**config.mk**
```make
export PLATFORM = asap7
export DESIGN_NAME = cordic_rotation_core
export DESIGN_NICKNAME = d
export VERILOG_FILES = /design/src/rtl/cordic_pkg.sv /design/src/rtl/cordic_atan_rom.sv /design/src/rtl/cordic_rotation_core.sv
export SDC_FILE = /design/constraint.sdc
export NUM_CORES = 1
export LEC_CHECK = 0
export BUFFER_PORTS_ARGS = -buffer_cell BUFx3_ASAP7_75t_R
export CORE_UTILIZATION = 35
export CORNER = TC
export CTS_CLUSTER_DIAMETER = 8
export DETAILED_ROUTE_END_ITERATION = 8
export GPL_TIMING_DRIVEN = 0
export PLACE_DENSITY_LB_ADDON = 0.15
export SYNTH_ARGS = -nofsm -noshare
export SYNTH_HDL_FRONTEND = slang
export SYNTH_SLANG_ARGS = --single-unit
export TNS_END_PERCENT = 5
```
**constraint.sdc**
```tcl
# times in ps, capacitances in fF
create_clock -name clk -period 620 [get_ports clk]
set_input_delay 62 -clock clk [delete_from_list [all_inputs] [get_ports clk]]
set_output_delay 62 -clock clk [all_outputs]
set_load 1 [all_outputs]
```
**src/rtl/cordic_pkg.sv**
```systemverilog
`default_nettype none
// ============================================================================
// Module      : cordic_pkg
// Description : Shared definitions for the CORDIC rotation core and the
//               display stage downstream of it. Holds the 3-bit status codes,
//               the pre-scaled start vector, the legal angle limit, and the
//               Q.14 arctangent table.
// Revision    : 1.0 - initial release
// ============================================================================
package cordic_pkg;

    // Status codes. The display stage decodes these same values.
    localparam logic [2:0] IDLE = 3'd0;
    localparam logic [2:0] LOAD = 3'd1;
    localparam logic [2:0] RUN  = 3'd2;
    localparam logic [2:0] ERR  = 3'd5;
    localparam logic [2:0] DONE = 3'd6;

    // 1/K in Q.14. Pre-scaling the start vector makes the final magnitude
    // unity, so no gain correction is needed after the last micro-rotation.
    localparam int K_INIT  = 9949;
    // pi/2 in Q.14. This is the largest angle magnitude the core accepts.
    localparam int HALF_PI = 25736;

    localparam int ATAN_ENTRIES = 14;

    // atan(2^-i) in Q.14. Indices outside the table return 0.
    function automatic logic [17:0] atan_q14(input logic [3:0] idx);
        logic [17:0] v;
        case (idx)
            4'd0:    v = 18'd12868;
            4'd1:    v = 18'd7596;
            4'd2:    v = 18'd4014;
            4'd3:    v = 18'd2037;
            4'd4:    v = 18'd1023;
            4'd5:    v = 18'd512;
            4'd6:    v = 18'd256;
            4'd7:    v = 18'd128;
            4'd8:    v = 18'd64;
            4'd9:    v = 18'd32;
            4'd10:   v = 18'd16;
            4'd11:   v = 18'd8;
            4'd12:   v = 18'd4;
            4'd13:   v = 18'd2;
            default: v = 18'd0;
        endcase
        return v;
    endfunction

endpackage
`default_nettype wire

```
**src/rtl/cordic_atan_rom.sv**
```systemverilog
`default_nettype none
// ============================================================================
// Module      : cordic_atan_rom
// Description : Combinational arctangent lookup, atan(2^-i) in Q.14.
//   i_idx  : iteration index (0..13 valid, higher indices return 0)
//   o_atan : table entry, zero-extended or truncated to WIDTH bits
// Revision    : 1.0 - initial release
// ============================================================================
module cordic_atan_rom #(
    parameter int WIDTH = 18
) (
    input  logic [3:0]       i_idx,
    output logic [WIDTH-1:0] o_atan
);
    import cordic_pkg::*;

    always_comb begin
        o_atan = WIDTH'(atan_q14(i_idx));
    end

endmodule
`default_nettype wire

```
**src/rtl/cordic_rotation_core.sv**
```systemverilog
`default_nettype none
// ============================================================================
// Module      : cordic_rotation_core
// Description : Iterative rotation-mode CORDIC. Computes sin/cos of a signed
//               Q.14 radian angle, one micro-rotation per clock.
//   clk, rst   : clock, synchronous active-high reset
//   start      : request a computation (accepted in IDLE, DONE or ERR)
//   angle      : signed Q.14 angle, |angle| <= pi/2
//   sel        : output select, 0 = sin, 1 = cos
//   busy       : high in LOAD and RUN
//   done       : one-cycle pulse on the first DONE cycle
//   state      : 3-bit status code for the display stage
//   result     : |selected value| in Q.14, zero-extended to 32 bits
//   result_neg : selected value is negative
// Revision    : 1.0 - initial release
// ============================================================================
module cordic_rotation_core #(
    parameter int ITER  = 14,
    parameter int WIDTH = 18,
    parameter int FRAC  = 14
) (
    input  logic             clk,
    input  logic             rst,
    input  logic             start,
    input  logic [WIDTH-1:0] angle,
    input  logic             sel,
    output logic             busy,
    output logic             done,
    output logic [2:0]       state,
    output logic [31:0]      result,
    output logic             result_neg
);
    import cordic_pkg::*;

    // The constant tables are Q.14; other fractions need regenerated tables.
    generate
        if (ITER < 1 || ITER > ATAN_ENTRIES || FRAC != 14) begin : g_bad_params
            $error("cordic_rotation_core: ITER must be 1..14 and FRAC must be 14");
        end
    endgenerate

    localparam logic signed [WIDTH-1:0] c_half_pi     = WIDTH'(HALF_PI);
    localparam logic signed [WIDTH-1:0] c_neg_half_pi = WIDTH'(-HALF_PI);
    localparam logic signed [WIDTH-1:0] c_k_init      = WIDTH'(K_INIT);
    localparam logic [3:0]              c_last_iter   = 4'(ITER - 1);

    logic [2:0]              r_state;
    logic [2:0]              w_state_next;
    logic signed [WIDTH-1:0] r_x;
    logic signed [WIDTH-1:0] r_y;
    logic signed [WIDTH-1:0] r_z;
    logic [3:0]              r_i;
    logic                    r_done;
    logic [31:0]             r_result;
    logic                    r_result_neg;

    logic [WIDTH-1:0]        w_atan;
    logic signed [WIDTH-1:0] w_angle;
    logic                    w_in_range;
    logic                    w_accept;
    logic                    w_dir_pos;
    logic signed [WIDTH-1:0] w_x_sh;
    logic signed [WIDTH-1:0] w_y_sh;
    logic signed [WIDTH-1:0] w_sel_val;
    logic [WIDTH-1:0]        w_mag;

    cordic_atan_rom #(
        .WIDTH (WIDTH)
    ) u_atan_rom (
        .i_idx  (r_i),
        .o_atan (w_atan)
    );

    assign w_angle    = $signed(angle);
    assign w_in_range = (w_angle <= c_half_pi) && (w_angle >= c_neg_half_pi);

    // Rotation direction: z >= 0 rotates counter-clockwise (d = +1).
    assign w_dir_pos = ~r_z[WIDTH-1];
    assign w_x_sh    = r_x >>> r_i;
    assign w_y_sh    = r_y >>> r_i;

    // Output magnitude; |x|,|y| stay far below 2^(WIDTH-1) so negation is safe.
    assign w_sel_val = sel ? r_x : r_y;
    assign w_mag     = w_sel_val[WIDTH-1] ? WIDTH'(-w_sel_val) : WIDTH'(w_sel_val);

    always_comb begin
        w_state_next = r_state;
        w_accept     = 1'b0;
        case (r_state)
            IDLE, DONE, ERR: begin
                if (start) begin
                    w_accept     = w_in_range;
                    w_state_next = w_in_range ? LOAD : ERR;
                end
            end
            LOAD:    w_state_next = RUN;
            RUN:     if (r_i == c_last_iter) w_state_next = DONE;
            default: w_state_next = IDLE;
        endcase
    end

    always_ff @(posedge clk) begin
        if (rst) begin
            r_state <= IDLE;
            r_done  <= 1'b0;
        end else begin
            r_state <= w_state_next;
            r_done  <= (w_state_next == DONE) && (r_state != DONE);
        end
    end

    always_ff @(posedge clk) begin
        if (rst) begin
            r_x          <= '0;
            r_y          <= '0;
            r_z          <= '0;
            r_i          <= '0;
            r_result     <= '0;
            r_result_neg <= 1'b0;
        end else begin
            // The angle is captured into z on acceptance; x and y keep the
            // previous answer until LOAD so DONE outputs stay stable.
            if (w_accept) begin
                r_z <= w_angle;
            end
            case (r_state)
                LOAD: begin
                    r_x <= c_k_init;
                    r_y <= '0;
                    r_i <= '0;
                end
                RUN: begin
                    if (w_dir_pos) begin
                        r_x <= r_x - w_y_sh;
                        r_y <= r_y + w_x_sh;
                        r_z <= r_z - $signed(w_atan);
                    end else begin
                        r_x <= r_x + w_y_sh;
                        r_y <= r_y - w_x_sh;
                        r_z <= r_z + $signed(w_atan);
                    end
                    r_i <= r_i + 4'd1;
                end
                DONE: begin
                    r_result     <= {{(32-WIDTH){1'b0}}, w_mag};
                    r_result_neg <= w_sel_val[WIDTH-1];
                end
                default: ;
            endcase
        end
    end

    assign state      = r_state;
    assign busy       = (r_state == LOAD) || (r_state == RUN);
    assign done       = r_done;
    assign result     = r_result;
    assign result_neg = r_result_neg;

endmodule
`default_nettype wire

```
* Yosys cells after proc, flatten, opt, wreduce, memory -nomap -nowiden
Memory sizes are Yosys's and may differ from the RTL's. A register that Yosys moved wholly into a read port is not among the register bits.
Cells that the tools add are included.
Widths: inputs -> output; s select.
** Operators by class
- $add $sub $neg :: 8
- Magnitude comparators :: 2
- Equality and inequality tests :: 7
- Shifts and indexed selects :: 2
- Muxes and demuxes :: 18
- Reductions and logical operators :: 7
** Operators with widths (number)
- $mux 18 :: 7
- $pmux 18 s2 :: 2
- $add 18x18->18 :: 3
- $sub 18x18->18 :: 3
- $sshr 18x4->18 :: 2
- $ge 18x16->1 const B :: 1
- $le 18x16->1 const B :: 1
- $neg 18->18 :: 1
- $eq 3x3->1 const B :: 3
- $mux 3 :: 3
- $pmux 3 s3 :: 1
- $mux 4 :: 2
- $pmux 4 s2 :: 1
- $add 4x1->4 const B :: 1
- $eq 4x4->1 const B :: 1
- $reduce_bool 2->1 :: 2
- $eq 3x1->1 const B :: 1
- $eq 3x2->1 const B :: 1
- $logic_not 3->1 :: 1
- $ne 3x3->1 const B :: 1
- $reduce_or 3->1 :: 1
- $logic_and 1x1->1 :: 2
- $mux 1 :: 2
- $logic_or 1x1->1 :: 1
** Storage, ports and cells
- Register bits :: 81
- Bits in read-only memories :: 224
- Input port bits :: 22
- Output and inout bits :: 38
- Memories :: 1
** Memories
- (no name shown) :: words 16, bits a word 14, rd ports 1, clocked after Yosys merged registers in 1, write ports 0, line cordic_pkg.sv:30 : case (idx)

* Logic depth before layout (Yosys ltp)
Gate-level depths: netlist (run 1).
- Depth after elaboration :: 7
- Depth in mapped cells :: 21
- Depth with buffers taken out :: 18

* By module
From an unflattened synthesis (run 1), not the netlist that was laid out.
** Unflattened totals
- Cell total of the unflattened synthesis :: 1602
- Area total of the unflattened synthesis :: 182.658 µm²
** Modules (own cells, without submodules)
- cordic_rotation_core :: times used 1, cells each 1559, area each 178.182 µm²
- cordic_atan_rom :: times used 1, cells each 43, area each 4.476 µm²

* Worst setup path before layout (run 1)
No wires, ideal clock.
- Kind :: register -> register
- From :: reg r_i[3]
- To :: reg r_y[16]
- Arrival time :: 636.5 ps
- Setup slack :: -34.4 ps
- Stages on the path, launching flop included :: 20
- Clock period less this slack :: 654.4 ps
- Cells stage by stage :: DFFHQNx1 -> BUFx2 -> INVx1 -> BUFx2 -> BUFx2 -> OA211x2 -> NOR3x1 -> XOR2x2 -> INVx1 -> FAx1 -> AND4x1 -> OA21x2 -> OR4x1 -> OA211x2 -> AO221x1 -> OAI21x1 -> AO31x2 -> AO21x1 -> AND5x1 -> OR4x1
** Between the ends
- Longest elaborated chain between the ends :: 4
- Elaborated cells on any way between the ends :: 5
** Ends and longest elaborated chain
- from (decl) :: line cordic_rotation_core.sv:52 : logic [3:0] r_i;
- from (signal assigned) :: line cordic_rotation_core.sv:142 : r_i <= r_i + 4'd1;
- $sshr 18x4->18 * :: line cordic_rotation_core.sv:79 : assign w_x_sh = r_x >>> r_i;
- $add 18x18->18 / $sub 18x18->18 (equally long branches) :: line cordic_rotation_core.sv:135, cordic_rotation_core.sv:139
- $mux 18 * :: line cordic_rotation_core.sv:133 : if (w_dir_pos) begin
- $pmux 18 s2 * :: line cordic_rotation_core.sv:126 : case (r_state)
- to (signal assigned) :: line cordic_rotation_core.sv:135 : r_y <= r_y + w_x_sh;
- to (signal assigned) :: line cordic_rotation_core.sv:139 : r_y <= r_y - w_x_sh;
- to (decl) :: line cordic_rotation_core.sv:50 : logic signed [WIDTH-1:0] r_y;
Every way passes the cells marked *; elsewhere a longest branch is shown, timed or not.
A chain may end at the register's enable or synchronous reset.

* Worst setup path after layout (run 1)
- From :: reg r_i[1]
- To :: reg r_y[17]
The elaborated chain is that of the path after synthesis.

==> results of run 1 <==
[critical path: stages (launching register included)]
cell,delay (ps)
DFFHQNx1_ASAP7_75t_R,67
BUFx6f_ASAP7_75t_R,28
BUFx4f_ASAP7_75t_R,23
NAND2x1_ASAP7_75t_R,14
OA211x2_ASAP7_75t_R,42
OA31x2_ASAP7_75t_R,27
AO221x1_ASAP7_75t_R,38
BUFx6f_ASAP7_75t_R,25
OR5x1_ASAP7_75t_R,51
BUFx6f_ASAP7_75t_R,25
OR3x2_ASAP7_75t_R,46
OR3x1_ASAP7_75t_R,31
AND2x2_ASAP7_75t_R,23
XNOR2x2_ASAP7_75t_R,39
XNOR2x2_ASAP7_75t_R,43
OR3x1_ASAP7_75t_R,27
OA211x2_ASAP7_75t_R,37
XNOR2x1_ASAP7_75t_R,21
AO32x1_ASAP7_75t_R,30
[logic make-up (layout without fill, tap and decap cells)]
family,count (synthesis),count (layout),share of synthesized area [%]
other,1,14,0.0234
buffers and inverters,263,357,8.48
flip-flops,95,95,14.8
AO/OA/AOI/OAI,555,555,36.4
adder cells (fa/ha/maj),26,26,1.98
XOR/XNOR,118,118,10.1
AND/OR/NAND/NOR,568,568,28.2
[sequential cells by signal, indices dropped and copies added, names as in the netlist, 3 cells and up]
name               flops
r_x                   18
r_y                   18
r_z                   18
u_atan_rom.o_atan     14
r_i                    4
state                  3
result                18
[synth_stat cells (11+ instances only)]
cell                  instances  area share [%]
OR2x2_ASAP7_75t_R            37             1.7
AO211x2_ASAP7_75t_R          13             1.6
OR4x1_ASAP7_75t_R            29             1.6
BUFx2_ASAP7_75t_R           122             4.8
NOR2x1_ASAP7_75t_R           76             3.6
OA31x2_ASAP7_75t_R           15             1.8
AOI21x1_ASAP7_75t_R          47             2.9
AND5x1_ASAP7_75t_R           11            0.69
NOR3x1_ASAP7_75t_R           12             1.0
INVx1_ASAP7_75t_R           126             2.9
XNOR2x2_ASAP7_75t_R          90             7.7
AO31x2_ASAP7_75t_R           13             1.6
AND4x1_ASAP7_75t_R           30             1.6
AO32x1_ASAP7_75t_R           15            0.94
OA211x2_ASAP7_75t_R          77             4.8
AO221x1_ASAP7_75t_R          18             1.4
MAJx2_ASAP7_75t_R            22             1.5
OAI21x1_ASAP7_75t_R          32             2.0
AND2x2_ASAP7_75t_R          110             5.1
XOR2x2_ASAP7_75t_R           26             2.2
AOI211x1_ASAP7_75t_R         16             1.5
OR3x1_ASAP7_75t_R            73             3.4
AO22x1_ASAP7_75t_R           23             1.6
AO21x1_ASAP7_75t_R          124             5.8
AOI22x1_ASAP7_75t_R          22             1.7
NAND2x1_ASAP7_75t_R         114             5.3
DFFHQNx1_ASAP7_75t_R         95              15
AND3x1_ASAP7_75t_R           55             2.6
OA21x2_ASAP7_75t_R          111             6.1
[what timing repair did]
| item | in CTS | in global routing |
|---|---|---|
| gates resized for setup | 62 | 7 |
| setup endpoints to repair | 20 | 18 |
| setup buffers | 33 | 2 |
| gates cloned | 1 | 0 |
| pin swaps | 29 | 16 |
[layer usage]
layer | global-route usage (%) | vias to the layer above
M2 | 26.0 | 9145
M5 | 1.66 | 8
M1 | - | 5996
M3 | 21.2 | 926
M4 | 2.63 | 64
M6 | 0.128 | 5
M7 | 0.202 | -
[per-stage QoR]
| stage | setup slack [ps] | TNS (ps) | instance area [µm²] | util [%] | hold slack (ps) |
|---|---|---|---|---|---|
| after floorplan | 3.12 | 0 | 188 | - | 51.4 |
| after global routing | -34.8 | -363 | 204 | 38.6 | 22.6 |
| final | -24.5 | -203 | 204 | 38.6 | 25.9 |
| after detailed placement | -75.3 | -761 | 197 | 37.2 | 53.3 |
| after CTS | -19.4 | -146 | 204 | 38.5 | 20.3 |
| after global placement | -71.8 | -725 | 197 | 37.2 | 53.1 |
[power groups by stage]
stage / combinational [mW] / clock [mW] / sequential, mW
floorplan: 1.46 / 0 / 0.261
global placement: 1.62 / 0 / 0.268
detailed placement: 1.63 / 0 / 0.268
CTS: 1.68 / 0.140 / 0.260
global route: 1.75 / 0.147 / 0.263
finish: 1.69 / 0.138 / 0.261
[cell type report]
cell class | count | area (µm²) | share of cell area, %
multi-input cells | 1267 | 144 | 70.6
flip-flops and latches | 95 | 27.7 | 13.6
plain buffers | 135 | 11.5 | 5.62
repair buffers | 80 | 7.01 | 3.44
inverters | 127 | 5.67 | 2.78
well taps | 170 | 4.96 | 2.43
clock buffers | 14 | 2.16 | 1.06
tie cells | 14 | 0.612 | 0.300
clock inverters | 1 | 0.321 | 0.157
[how the worst max path moves through the flow]
stage | end | cells past startpoint | slack [ps] | start
final | r_y[17] | 18 | -25 | r_i[1]
after global routing | r_y[17] | 18 | -35 | r_i[1]
after CTS | r_y[16] | 20 | -19 | r_i[1]
after detailed placement | r_y[16] | 19 | -75 | r_i[3]
after global placement | r_y[16] | 19 | -72 | r_i[3]
after floorplan | r_y[16] | 19 | 3 | r_i[3]
==> flow_results.xml, run 1 <==
<?xml version="1.0" encoding="UTF-8"?>
<metrics>
  <group name="run_status">
    <metric name="status" unit="">finished with violations</metric>
    <metric name="failed_checks" unit="">setup timing</metric>
  </group>
  <group name="yosys">
    <metric name="synth_cell_types" unit="">48</metric>
    <metric name="share_of_flip_flops_with_an_asynchronous_set_or_reset_after_synthesis" unit="%">0</metric>
    <metric name="synth_seq_cells" unit="">95</metric>
    <metric name="synth.cell_area" unit="µm²">187</metric>
    <metric name="yosysWarnings" unit="">1</metric>
    <metric name="synthesis.instances" unit="">1626</metric>
    <metric name="dominantRegCellSynth" unit="">DFFHQNx1_ASAP7_75t_R</metric>
    <metric name="synth_sequential_area_ratio" unit="%">14.8</metric>
    <metric name="syn-mean-instance-area" unit="µm²">0.115</metric>
  </group>
  <group name="power_and_ir_drop">
    <metric name="netSwitchingPower" unit="mW">0.955</metric>
    <metric name="switching_share" unit="%">45.7</metric>
    <metric name="seqPwrFrac" unit="%">12.5</metric>
    <metric name="power_density" unit="mW/mm²">10300</metric>
    <metric name="fin_total_pwr" unit="mW">2.09</metric>
    <metric name="leakagePower" unit="nW">211</metric>
    <metric name="cellInternalPower" unit="mW">1.14</metric>
    <metric name="ir_worst_vdd" unit="V">0.00293</metric>
    <metric name="power_frac_clock" unit="%">6.6</metric>
    <metric name="power.share.combinational" unit="%">80.9</metric>
  </group>
  <group name="global_routing">
    <metric name="grt_start_max_net_pins" unit="">15</metric>
    <metric name="grt_pass1_wl" unit="mm">8.29</metric>
    <metric name="global_route.usage.total" unit="%">10.7</metric>
    <metric name="first_global_vias" unit="">13891</metric>
    <metric name="global_route.overflow_total" unit="">0</metric>
  </group>
  <group name="timing">
    <metric name="tightest_pin_transition" unit="ps">90.5</metric>
    <metric name="maxSlewViolCount" unit="">0</metric>
    <metric name="fin_skew" unit="ps">5.76</metric>
    <metric name="rsz0062_at_grt" unit="">yes</metric>
    <metric name="slew_headroom" unit="%">71.7</metric>
    <metric name="finalWorstPathRequiredPeriod" unit="ps">645</metric>
    <metric name="maxClockFrequency" unit="MHz">1550</metric>
    <metric name="setup-violations-final" unit="">12</metric>
    <metric name="finalHoldViolCount" unit="">0</metric>
    <metric name="layout_setup_ws" unit="ps">-24.5</metric>
    <metric name="post-route-period-util" unit="%">104</metric>
  </group>
  <group name="worst_hold_path">
    <metric name="hold-path-endpoint" unit="">r_z[4]</metric>
    <metric name="hold_path_startpoint" unit="">angle[4]</metric>
    <metric name="hold_depth" unit="">3</metric>
    <metric name="hold_class" unit="">primary input to flop</metric>
  </group>
  <group name="placed_design">
    <metric name="place_hpwl" unit="mm">4.50</metric>
    <metric name="globalplace.congestion" unit="">0.639</metric>
    <metric name="cell_count_post_placement" unit="">1853</metric>
    <metric name="place.port_buffers" unit="">44</metric>
  </group>
  <group name="layout">
    <metric name="layout_commonest_cell" unit="">INVx1_ASAP7_75t_R</metric>
    <metric name="filler_cell_count" unit="">2725</metric>
    <metric name="syn_to_final_growth" unit="%">9.05</metric>
    <metric name="post_route_cells_drive_above_1_share" unit="%">45.4</metric>
    <metric name="layout_common_cells" unit="">INVx1_ASAP7_75t_R (119), AO21x1_ASAP7_75t_R (118), NAND2x1_ASAP7_75t_R (112)</metric>
    <metric name="stdcell_count" unit="">1903</metric>
    <metric name="n_antenna_cell" unit="">0</metric>
    <metric name="nNetsFinal" unit="">1755</metric>
  </group>
  <group name="setup_path">
    <metric name="worst-r2r-setup-slack" unit="ps">-25</metric>
    <metric name="timing.critical_path.arrival" unit="ps">701</metric>
    <metric name="kind_of_end_point_of_the_critical_path" unit="">flop</metric>
    <metric name="crit_path_max_fanout" unit="">9</metric>
    <metric name="critical_path_class" unit="">flop to flop</metric>
    <metric name="crit_required" unit="ps">676</metric>
    <metric name="r2r_start" unit="">r_i[1]</metric>
    <metric name="setup.worst_path.start_class" unit="">flop</metric>
    <metric name="r2r.worst_path.cells" unit="">18</metric>
    <metric name="regToRegEndpoint" unit="">r_y[17]</metric>
  </group>
  <group name="clock_tree">
    <metric name="clk_latency" unit="ps">61</metric>
    <metric name="max-clock-path-buffers" unit="">2</metric>
    <metric name="clock-root-buffer" unit="">BUFx8_ASAP7_75t_R</metric>
    <metric name="numClockSinks" unit="">95</metric>
    <metric name="cts.hold.buffers_added" unit="">0</metric>
    <metric name="clk_transition_reported_paths" unit="ps">20</metric>
    <metric name="tritoncts.num_buffers" unit="">9</metric>
    <metric name="cts_htree_levels" unit="">3</metric>
    <metric name="tritoncts" unit="">done</metric>
  </group>
  <group name="route">
    <metric name="wl_m4" unit="µm">525</metric>
    <metric name="final_antenna_net_count" unit="">0</metric>
    <metric name="drt_iter0_markers" unit="">325</metric>
    <metric name="total_routed_length" unit="mm">5.77</metric>
    <metric name="m3_wirelength" unit="mm">2.71</metric>
    <metric name="drc_errors" unit="">0</metric>
    <metric name="dr_total_vias" unit="">16144</metric>
    <metric name="post_drt_wl_per_cell" unit="µm">3.03</metric>
    <metric name="route.layer.m2.wl" unit="mm">2.42</metric>
    <metric name="top_signal_layer_used" unit="">M7</metric>
    <metric name="detail_route.first_pass.iterations" unit="">4</metric>
    <metric name="avgViaCountPerCell" unit="">8.48</metric>
  </group>
  <group name="floorplan">
    <metric name="placeable_core_area" unit="µm²">529</metric>
    <metric name="i_o_pin_count" unit="">60</metric>
    <metric name="row_count" unit="">85</metric>
    <metric name="floorplan.die_area" unit="µm²">631</metric>
    <metric name="horizontal_die_dimension" unit="µm">25.1</metric>
    <metric name="start_util" unit="%">35.4</metric>
    <metric name="chipHeight" unit="µm">25.1</metric>
  </group>
  <group name="run">
    <metric name="timing.max_cap.violations" unit="">0</metric>
  </group>
</metrics>
No activity file was read; power rests on OpenSTA's default activity.
==> run 2: changes to the inputs <==
--- a/config.mk
+++ b/config.mk
@@ -5,11 +5,11 @@
 export SDC_FILE = /design/constraint.sdc
 export NUM_CORES = 1
 export LEC_CHECK = 0
-export BUFFER_PORTS_ARGS = -buffer_cell BUFx3_ASAP7_75t_R
 export CORE_UTILIZATION = 35
 export CORNER = TC
 export CTS_CLUSTER_DIAMETER = 8
 export DETAILED_ROUTE_END_ITERATION = 8
+export DONT_BUFFER_PORTS = 1
 export GPL_TIMING_DRIVEN = 0
 export PLACE_DENSITY_LB_ADDON = 0.15
 export SYNTH_ARGS = -nofsm -noshare
==> run 2 against run 1 <==
Clock power is 3% lower. Critical path depth stayed put. The run still ends with setup timing unresolved. Largest cell class unchanged. Die area stayed put. Register-to-register slack worse by 5 ps. Non-clock buffer count is 57 lower. Via count is 2.1% lower. Highest routed layer unchanged. Critical path type unchanged.
==> flow_results.xml, run 2 (same netlist as run 1, synthesis figures left out) <==
<?xml version="1.0" encoding="UTF-8"?>
<metrics>
  <group name="power_and_ir_drop">
    <metric name="power_density" unit="mW/mm²">10400</metric>
    <metric name="leakagePower" unit="nW">202</metric>
    <metric name="ir_worst_vdd" unit="V">0.00283</metric>
  </group>
  <group name="layout">
    <metric name="layout_commonest_cell" unit="">INVx1_ASAP7_75t_R</metric>
    <metric name="n_antenna_cell" unit="">0</metric>
    <metric name="syn_to_final_growth" unit="%">6.17</metric>
    <metric name="post-route-util" unit="%">37.5</metric>
    <metric name="layout_common_cells" unit="">INVx1_ASAP7_75t_R (120), AO21x1_ASAP7_75t_R (118), NAND2x1_ASAP7_75t_R (112)</metric>
    <metric name="nNetsFinal" unit="">1698</metric>
    <metric name="post_route_cells_drive_above_1_share" unit="%">43.5</metric>
    <metric name="stdcell_count" unit="">1847</metric>
  </group>
  <group name="setup_path">
    <metric name="slowest_delay" unit="ps">76</metric>
    <metric name="worst_setup_path_endpoint" unit="">r_y[17]</metric>
    <metric name="crit_buf_inv" unit="">4</metric>
    <metric name="r2r_start" unit="">r_i[1]</metric>
    <metric name="crit_cells" unit="">18</metric>
    <metric name="critical_path_class" unit="">flop to flop</metric>
    <metric name="setup.worst_path.start_class" unit="">flop</metric>
    <metric name="cp_common_cell" unit="">BUFx6f_ASAP7_75t_R</metric>
    <metric name="regToRegEndpoint" unit="">r_y[17]</metric>
    <metric name="cells_along_the_critical_path" unit="">BUFx6f -&gt; BUFx3 -&gt; NAND2x1 -&gt; OA211x2 -&gt; OA31x2 -&gt; AO221x1 -&gt; BUFx6f -&gt; OR5x1 -&gt; BUFx6f -&gt; OR3x2 -&gt; OR3x1 -&gt; AND2x2 -&gt; XNOR2x2 -&gt; XNOR2x2 -&gt; OR3x1 -&gt; OA211x2 -&gt; XNOR2x1 -&gt; AO32x1</metric>
    <metric name="crit_path_max_fanout" unit="">9</metric>
    <metric name="worstSetupStartpoint" unit="">r_i[1]</metric>
    <metric name="kind_of_end_point_of_the_critical_path" unit="">flop</metric>
    <metric name="r2r.worst_path.cells" unit="">18</metric>
    <metric name="worst_path_max_delay_cell" unit="">DFFHQNx2_ASAP7_75t_R</metric>
    <metric name="timing.critical_path.arrival" unit="ps">706</metric>
    <metric name="path_delay_family" unit="">simple AND/OR/NAND/NOR gates</metric>
    <metric name="crit_required" unit="ps">676</metric>
    <metric name="worst-r2r-setup-slack" unit="ps">-30</metric>
  </group>
  <group name="route">
    <metric name="drc_errors" unit="">0</metric>
    <metric name="post_drt_wl_per_cell" unit="µm">3.13</metric>
    <metric name="route.layer.m2.wl" unit="mm">2.45</metric>
    <metric name="avgViaCountPerCell" unit="">8.56</metric>
    <metric name="drt_iter0_markers" unit="">412</metric>
    <metric name="detail_route.first_pass.iterations" unit="">4</metric>
    <metric name="wl_m4" unit="µm">496</metric>
    <metric name="dr_total_vias" unit="">15811</metric>
    <metric name="m3_wirelength" unit="mm">2.75</metric>
    <metric name="total_routed_length" unit="mm">5.78</metric>
    <metric name="final_antenna_net_count" unit="">0</metric>
  </group>
  <group name="timing">
    <metric name="finalHoldViolCount" unit="">0</metric>
    <metric name="tightest_pin_transition" unit="ps">90.7</metric>
    <metric name="totalNegativeSetupSlack" unit="ps">-259</metric>
    <metric name="finalWorstPathRequiredPeriod" unit="ps">650</metric>
    <metric name="hold_ws" unit="ps">12.4</metric>
    <metric name="rsz0062_at_grt" unit="">yes</metric>
    <metric name="post-route-period-util" unit="%">105</metric>
    <metric name="setup-violations-final" unit="">13</metric>
    <metric name="layout_setup_ws" unit="ps">-30.0</metric>
    <metric name="maxClockFrequency" unit="MHz">1540</metric>
    <metric name="maxSlewViolCount" unit="">0</metric>
    <metric name="slew_headroom" unit="%">71.6</metric>
    <metric name="fin_skew" unit="ps">6.48</metric>
  </group>
  <group name="clock_tree">
    <metric name="tritoncts" unit="">done</metric>
    <metric name="clk_transition_reported_paths" unit="ps">18</metric>
    <metric name="cts_htree_levels" unit="">3</metric>
    <metric name="tritoncts.num_buffers" unit="">9</metric>
    <metric name="max-clock-path-buffers" unit="">2</metric>
    <metric name="clock-root-buffer" unit="">BUFx8_ASAP7_75t_R</metric>
    <metric name="numClockSinks" unit="">95</metric>
    <metric name="clk_latency" unit="ps">62</metric>
  </group>
  <group name="worst_hold_path">
    <metric name="hold_class" unit="">primary input to flop</metric>
  </group>
  <group name="run_status">
    <metric name="failed_checks" unit="">setup timing</metric>
    <metric name="status" unit="">finished with violations</metric>
  </group>
  <group name="placed_design">
    <metric name="cell_count_post_placement" unit="">1809</metric>
    <metric name="globalplace.congestion" unit="">0.645</metric>
    <metric name="place.port_buffers" unit="">0</metric>
    <metric name="worst_slack_at_placement" unit="ps">-74.1</metric>
    <metric name="place_hpwl" unit="mm">4.53</metric>
  </group>
  <group name="global_routing">
    <metric name="grt_start_max_net_pins" unit="">15</metric>
    <metric name="grt_pass1_wl" unit="mm">8.32</metric>
    <metric name="global_route.usage.total" unit="%">10.7</metric>
    <metric name="first_global_vias" unit="">13715</metric>
    <metric name="global_route.overflow_total" unit="">0</metric>
  </group>
  <group name="floorplan">
    <metric name="placeable_core_area" unit="µm²">529</metric>
    <metric name="horizontal_die_dimension" unit="µm">25.1</metric>
    <metric name="floorplan.die_area" unit="µm²">631</metric>
    <metric name="start_util" unit="%">35.4</metric>
    <metric name="i_o_pin_count" unit="">60</metric>
    <metric name="row_count" unit="">85</metric>
    <metric name="chipHeight" unit="µm">25.1</metric>
  </group>
  <group name="run">
    <metric name="timing.max_cap.violations" unit="">0</metric>
  </group>
</metrics>
-- run 2: changes by cell type in the layout (fill, tap and decap cells not counted), moves of 2 or more --
cell	delta
AND2x2_ASAP7_75t_R	+2
BUFx6f_ASAP7_75t_R	+2
BUFx4f_ASAP7_75t_R	-3
BUFx3_ASAP7_75t_R	-58
BUFx2_ASAP7_75t_R	+3
AND2x4_ASAP7_75t_R	-2
-- run 2: stage by stage --
| stage | total power, mW | cell area (µm²) |
|---|---|---|
| global route | 2.14 | 199 |
| floorplan | 1.72 | 188 |
| detailed placement | 1.89 | 193 |
| finish | 2.07 | 199 |
| global placement | 1.88 | 193 |
| CTS | 2.06 | 198 |
-- run 2: worst min path at each step --
stage | from | cells after the start | endpoint | slack [ps]
2_1_floorplan | r_z[1] | 1 | r_z[1] | 51
3_3_place_gp | r_z[1] | 1 | r_z[1] | 53
3_5_place_dp | r_z[1] | 1 | r_z[1] | 54
4_1_cts | start | 2 | state[1] | 8
5_1_grt | start | 2 | state[1] | 8
6_report | start | 2 | state[1] | 12
-- run 2: where the power goes --
group	leakage [nW]	switching, mW	internal (mW)
logic	178	0.853	0.822
registers	21.1	0.0286	0.232
clock network	2.83	0.0723	0.0618
-- run 2: cell type report --
cell class / instances / area (µm²)
tap: 170 / 4.96
clock inverter: 2 / 0.175
sequential: 95 / 27.7
fill: 2783 / 331
inverter: 127 / 5.66
buffer: 136 / 11.4
tie: 14 / 0.612
timing repair buffer: 22 / 2.14
clock buffer: 14 / 2.03
multi-input combinational: 1267 / 144
-- run 2: worst reg2reg max path, stage by stage, from the launching register on --
cell and delay, ps:
DFFHQNx2_ASAP7_75t_R 76, BUFx6f_ASAP7_75t_R 29, BUFx3_ASAP7_75t_R 20, NAND2x1_ASAP7_75t_R 13, OA211x2_ASAP7_75t_R 42, OA31x2_ASAP7_75t_R 27
AO221x1_ASAP7_75t_R 38, BUFx6f_ASAP7_75t_R 26, OR5x1_ASAP7_75t_R 51, BUFx6f_ASAP7_75t_R 25, OR3x2_ASAP7_75t_R 46, OR3x1_ASAP7_75t_R 34
AND2x2_ASAP7_75t_R 23, XNOR2x2_ASAP7_75t_R 39, XNOR2x2_ASAP7_75t_R 43, OR3x1_ASAP7_75t_R 28, OA211x2_ASAP7_75t_R 37, XNOR2x1_ASAP7_75t_R 21
AO32x1_ASAP7_75t_R 30
-- run 2: per-layer routing --
| metal | GRT usage [%] | vias to the layer above | part of all wire (%) |
|---|---|---|---|
| M7 | 0.123 | - | 0.14 |
| M6 | 0 | 2 | 0 |
| M5 | 1.64 | 2 | 1.3 |
| M4 | 2.57 | 71 | 8.6 |
| M3 | 21.5 | 916 | 48 |
| M2 | 26.2 | 8938 | 42 |
| M1 | - | 5882 | - |
-- run 2: repair_timing --
item	in CTS	in global routing
setup buffers	17	3
gates resized for setup	54	8
endpoints found under the hold margin	1	0
setup endpoints to repair	20	19
cloned	1	0
hold buffers	1	0
pin swaps	25	15
==> run 3: changes to the inputs <==
--- a/config.mk
+++ b/config.mk
@@ -5,6 +5,7 @@
 export SDC_FILE = /design/constraint.sdc
 export NUM_CORES = 1
 export LEC_CHECK = 0
+export ABC_AREA = 1
 export CORE_UTILIZATION = 35
 export CORNER = TC
 export CTS_CLUSTER_DIAMETER = 8
==> run 3 against run 2 <==
The run now ends clean. Synthesized cell count increased by 15%. Via count increased by 0.15%. Synthesized area increased by 7.4%. Design area increased by 6.7%. Global-route usage decreased by 0.62 points. Clock power increased by 9%. Critical endpoint is now r_x[13].
==> flow_results.xml, run 3 <==
<?xml version="1.0" encoding="UTF-8"?>
<metrics>
  <group name="layout">
    <metric name="n_antenna_cell" unit="">0</metric>
    <metric name="syn_to_final_growth" unit="%">5.44</metric>
    <metric name="layout_commonest_cell" unit="">INVx1_ASAP7_75t_R</metric>
    <metric name="filler_cell_count" unit="">2963</metric>
    <metric name="nNetsFinal" unit="">1943</metric>
    <metric name="post_route_cells_drive_above_1_share" unit="%">21.9</metric>
    <metric name="layout_common_cells" unit="">INVx1_ASAP7_75t_R (256), NOR2x1_ASAP7_75t_R (247), AOI21x1_ASAP7_75t_R (245)</metric>
  </group>
  <group name="power_and_ir_drop">
    <metric name="power_density" unit="mW/mm²">9350</metric>
    <metric name="ir_worst_vdd" unit="V">0.00262</metric>
    <metric name="leakagePower" unit="nW">208</metric>
  </group>
  <group name="timing">
    <metric name="layout_setup_ws" unit="ps">10.2</metric>
    <metric name="maxSlewViolCount" unit="">0</metric>
    <metric name="finalHoldViolCount" unit="">0</metric>
    <metric name="maxClockFrequency" unit="MHz">1640</metric>
    <metric name="totalNegativeSetupSlack" unit="ps">0</metric>
    <metric name="rsz0062_at_grt" unit="">yes</metric>
    <metric name="post-route-period-util" unit="%">98.4</metric>
    <metric name="finalWorstPathRequiredPeriod" unit="ps">610</metric>
    <metric name="fin_skew" unit="ps">6.07</metric>
    <metric name="slew_headroom" unit="%">69.1</metric>
    <metric name="tightest_pin_transition" unit="ps">99.0</metric>
    <metric name="setup-violations-final" unit="">0</metric>
  </group>
  <group name="setup_path">
    <metric name="slowest_delay" unit="ps">70</metric>
    <metric name="crit_cells" unit="">22</metric>
    <metric name="path_delay_family" unit="">simple AND/OR/NAND/NOR gates</metric>
    <metric name="worst_path_max_delay_cell" unit="">DFFHQNx1_ASAP7_75t_R</metric>
    <metric name="critical_path_class" unit="">flop to flop</metric>
    <metric name="kind_of_end_point_of_the_critical_path" unit="">flop</metric>
    <metric name="crit_required" unit="ps">671</metric>
    <metric name="timing.critical_path.arrival" unit="ps">661</metric>
    <metric name="r2r.worst_path.cells" unit="">22</metric>
    <metric name="setup.worst_path.start_class" unit="">flop</metric>
    <metric name="crit_buf_inv" unit="">4</metric>
    <metric name="cells_along_the_critical_path" unit="">INVx3 -&gt; BUFx3 -&gt; NAND2x1 -&gt; AOI21x1 -&gt; INVx2 -&gt; AOI21x1 -&gt; OAI21x1 -&gt; NAND2x2 -&gt; NOR2x2 -&gt; NAND2x1 -&gt; OAI21x1 -&gt; NAND2x1 -&gt; NAND2x1 -&gt; AOI21x1 -&gt; NOR2x1 -&gt; NAND2x1 -&gt; INVx1 -&gt; NAND2x1 -&gt; NAND2x1 -&gt; AO21x1 -&gt; XOR2x2 -&gt; OA21x2</metric>
    <metric name="crit_path_max_fanout" unit="">10</metric>
    <metric name="cp_common_cell" unit="">NAND2x1_ASAP7_75t_R</metric>
  </group>
  <group name="yosys">
    <metric name="dominantRegCellSynth" unit="">DFFHQNx1_ASAP7_75t_R</metric>
    <metric name="synth_cell_types" unit="">44</metric>
    <metric name="yosys.area.top_type" unit="">AOI21x1_ASAP7_75t_R</metric>
    <metric name="synth_seq_cells" unit="">95</metric>
    <metric name="yosysWarnings" unit="">1</metric>
    <metric name="synthSimpleGateAreaFrac" unit="%">30.4</metric>
    <metric name="synth_largest_type_area_fraction" unit="%">14.2</metric>
    <metric name="share_of_flip_flops_with_an_asynchronous_set_or_reset_after_synthesis" unit="%">0</metric>
    <metric name="synth_comb_area_leader" unit="">compound AO/OA/AOI/OAI gates</metric>
    <metric name="synthMostInstantiatedCell" unit="">INVx1_ASAP7_75t_R</metric>
    <metric name="adder_and_majority_gate_portion_of_the_synthesized_area" unit="%">0.602</metric>
    <metric name="synth_top_cells_by_count" unit="">INVx1_ASAP7_75t_R (257), NOR2x1_ASAP7_75t_R (248), AOI21x1_ASAP7_75t_R (245)</metric>
    <metric name="syn-mean-instance-area" unit="µm²">0.107</metric>
    <metric name="synth_sequential_area_ratio" unit="%">13.8</metric>
    <metric name="synth.cell_area" unit="µm²">201</metric>
    <metric name="yosys-top-cells-area" unit="">AOI21x1_ASAP7_75t_R (14%), DFFHQNx1_ASAP7_75t_R (14%), OAI21x1_ASAP7_75t_R (14%)</metric>
    <metric name="area_share_of_xor_xnor_cells_in_the_synthesized_design" unit="%">6.47</metric>
    <metric name="synthesis.instances" unit="">1877</metric>
    <metric name="synth_compound_gate_area_share" unit="%">38.0</metric>
  </group>
  <group name="global_routing">
    <metric name="first_global_vias" unit="">14080</metric>
    <metric name="global_route.usage.total" unit="%">10.1</metric>
    <metric name="global_route.overflow_total" unit="">0</metric>
    <metric name="grt_start_max_net_pins" unit="">21</metric>
    <metric name="grt_pass1_wl" unit="mm">8.26</metric>
  </group>
  <group name="placed_design">
    <metric name="place_hpwl" unit="mm">4.73</metric>
    <metric name="globalplace.congestion" unit="">0.620</metric>
    <metric name="worst_slack_at_placement" unit="ps">7.01</metric>
    <metric name="place.port_buffers" unit="">0</metric>
  </group>
  <group name="floorplan">
    <metric name="chipHeight" unit="µm">26.0</metric>
    <metric name="horizontal_die_dimension" unit="µm">26.0</metric>
    <metric name="placeable_core_area" unit="µm²">568</metric>
    <metric name="start_util" unit="%">35.4</metric>
    <metric name="i_o_pin_count" unit="">60</metric>
    <metric name="row_count" unit="">88</metric>
    <metric name="floorplan.die_area" unit="µm²">674</metric>
  </group>
  <group name="route">
    <metric name="avgViaCountPerCell" unit="">7.55</metric>
    <metric name="drc_errors" unit="">0</metric>
    <metric name="post_drt_wl_per_cell" unit="µm">2.70</metric>
    <metric name="detail_route.first_pass.iterations" unit="">3</metric>
    <metric name="total_routed_length" unit="mm">5.67</metric>
    <metric name="dr_total_vias" unit="">15834</metric>
    <metric name="drt_iter0_markers" unit="">183</metric>
    <metric name="final_antenna_net_count" unit="">0</metric>
  </group>
  <group name="clock_tree">
    <metric name="clk_latency" unit="ps">64</metric>
    <metric name="clock-root-buffer" unit="">BUFx8_ASAP7_75t_R</metric>
    <metric name="tritoncts" unit="">done</metric>
    <metric name="numClockSinks" unit="">95</metric>
    <metric name="max-clock-path-buffers" unit="">2</metric>
    <metric name="cts_htree_levels" unit="">3</metric>
    <metric name="tritoncts.num_buffers" unit="">9</metric>
    <metric name="clk_transition_reported_paths" unit="ps">23</metric>
  </group>
  <group name="run_status">
    <metric name="status" unit="">finished clean</metric>
  </group>
  <group name="worst_hold_path">
    <metric name="hold_class" unit="">primary input to flop</metric>
    <metric name="hold_depth" unit="">2</metric>
  </group>
  <group name="run">
    <metric name="timing.max_cap.violations" unit="">0</metric>
  </group>
</metrics>
run 3: cell count changes after synthesis, sizes merged, moves of 33 or more:
| cell | previous run | this run |
|---|---|---|
| OA211 | 77 | 9 |
| NAND2 | 115 | 210 |
| XNOR2 | 92 | 12 |
| NOR2 | 76 | 262 |
| OAI21 | 32 | 235 |
| BUF | 136 | 101 |
| AND2 | 110 | 68 |
| XOR2 | 26 | 69 |
| AND3 | 55 | 22 |
| INV | 127 | 263 |
| AOI21 | 47 | 245 |
| OR3 | 74 | 22 |
run 3: layout make-up:
cell class              count  area [µm²]  area share [%]
clock inverters             7        1.92           0.908
multi-input cells        1417         152            71.8
tie cells                  14       0.612           0.289
flip-flops and latches     95        27.7            13.1
repair buffers             16        1.30           0.612
well taps                 176        5.13            2.42
clock buffers               9        1.57           0.743
inverters                 263        11.7            5.51
plain buffers             101        9.87            4.66
run 3: through the flow:
| step | hold WS [ps] | utilization [%] | cell area [µm²] | total power [mW] | instances |
|---|---|---|---|---|---|
| after floorplan | 56.0 | - | 202 | 1.65 | 1890 |
| after global placement | 57.6 | 36.4 | 207 | 1.80 | 2066 |
| after detailed placement | 58.0 | 36.4 | 207 | 1.81 | 2066 |
| after CTS | 5.56 | 37.1 | 211 | 1.96 | 2089 |
| after global routing | 4.76 | 37.3 | 212 | 2.07 | 2098 |
| final | 10.3 | 37.3 | 212 | 1.98 | 2098 |
run 3: cell families (layout without fill, tap and decap cells):
| kind of cell | count (synthesis) | after routing |
|---|---|---|
| and+or+nand+nor | 644 | 644 |
| AOI/OAI and AO/OA | 685 | 685 |
| adders and majority gates | 7 | 7 |
| xor gates and xnor gates | 81 | 81 |
| DFF | 95 | 95 |
| buffers and inverters | 364 | 396 |
| other | 1 | 14 |
run 3: worst paths after layout:
path,startpoint,endpoint,slack (ps)
setup reg to reg,r_i[0],r_x[13],10
setup / recovery,r_i[0],r_x[13],10
hold / removal,angle[1],r_z[1],10
hold reg to reg,r_z[2],r_z[2],58
run 3: metal layers:
metal	share of wire, %	vias to the layer above	track usage (%)	routed length [µm]
M1	-	6160	-	-
M2	41	8932	23.8	2310
M3	50	686	21.0	2820
M4	8.0	56	2.53	453
M5	1.4	0	1.35	81
M6	0	0	0	0
M7	0	-	0	0
run 3: report_power, final:
group	total, mW	switching [mW]	internal, mW
clock network	0.146	0.0865	0.0600
registers	0.258	0.0294	0.229
logic	1.58	0.970	0.606
total	1.98	1.09	0.895
run 3: repair_timing:
item,in CTS,in global routing
resized for setup,0,9
hold buffers,7,0
setup buffers,0,9
endpoints found under the setup margin,0,11
hold endpoints to repair,7,0
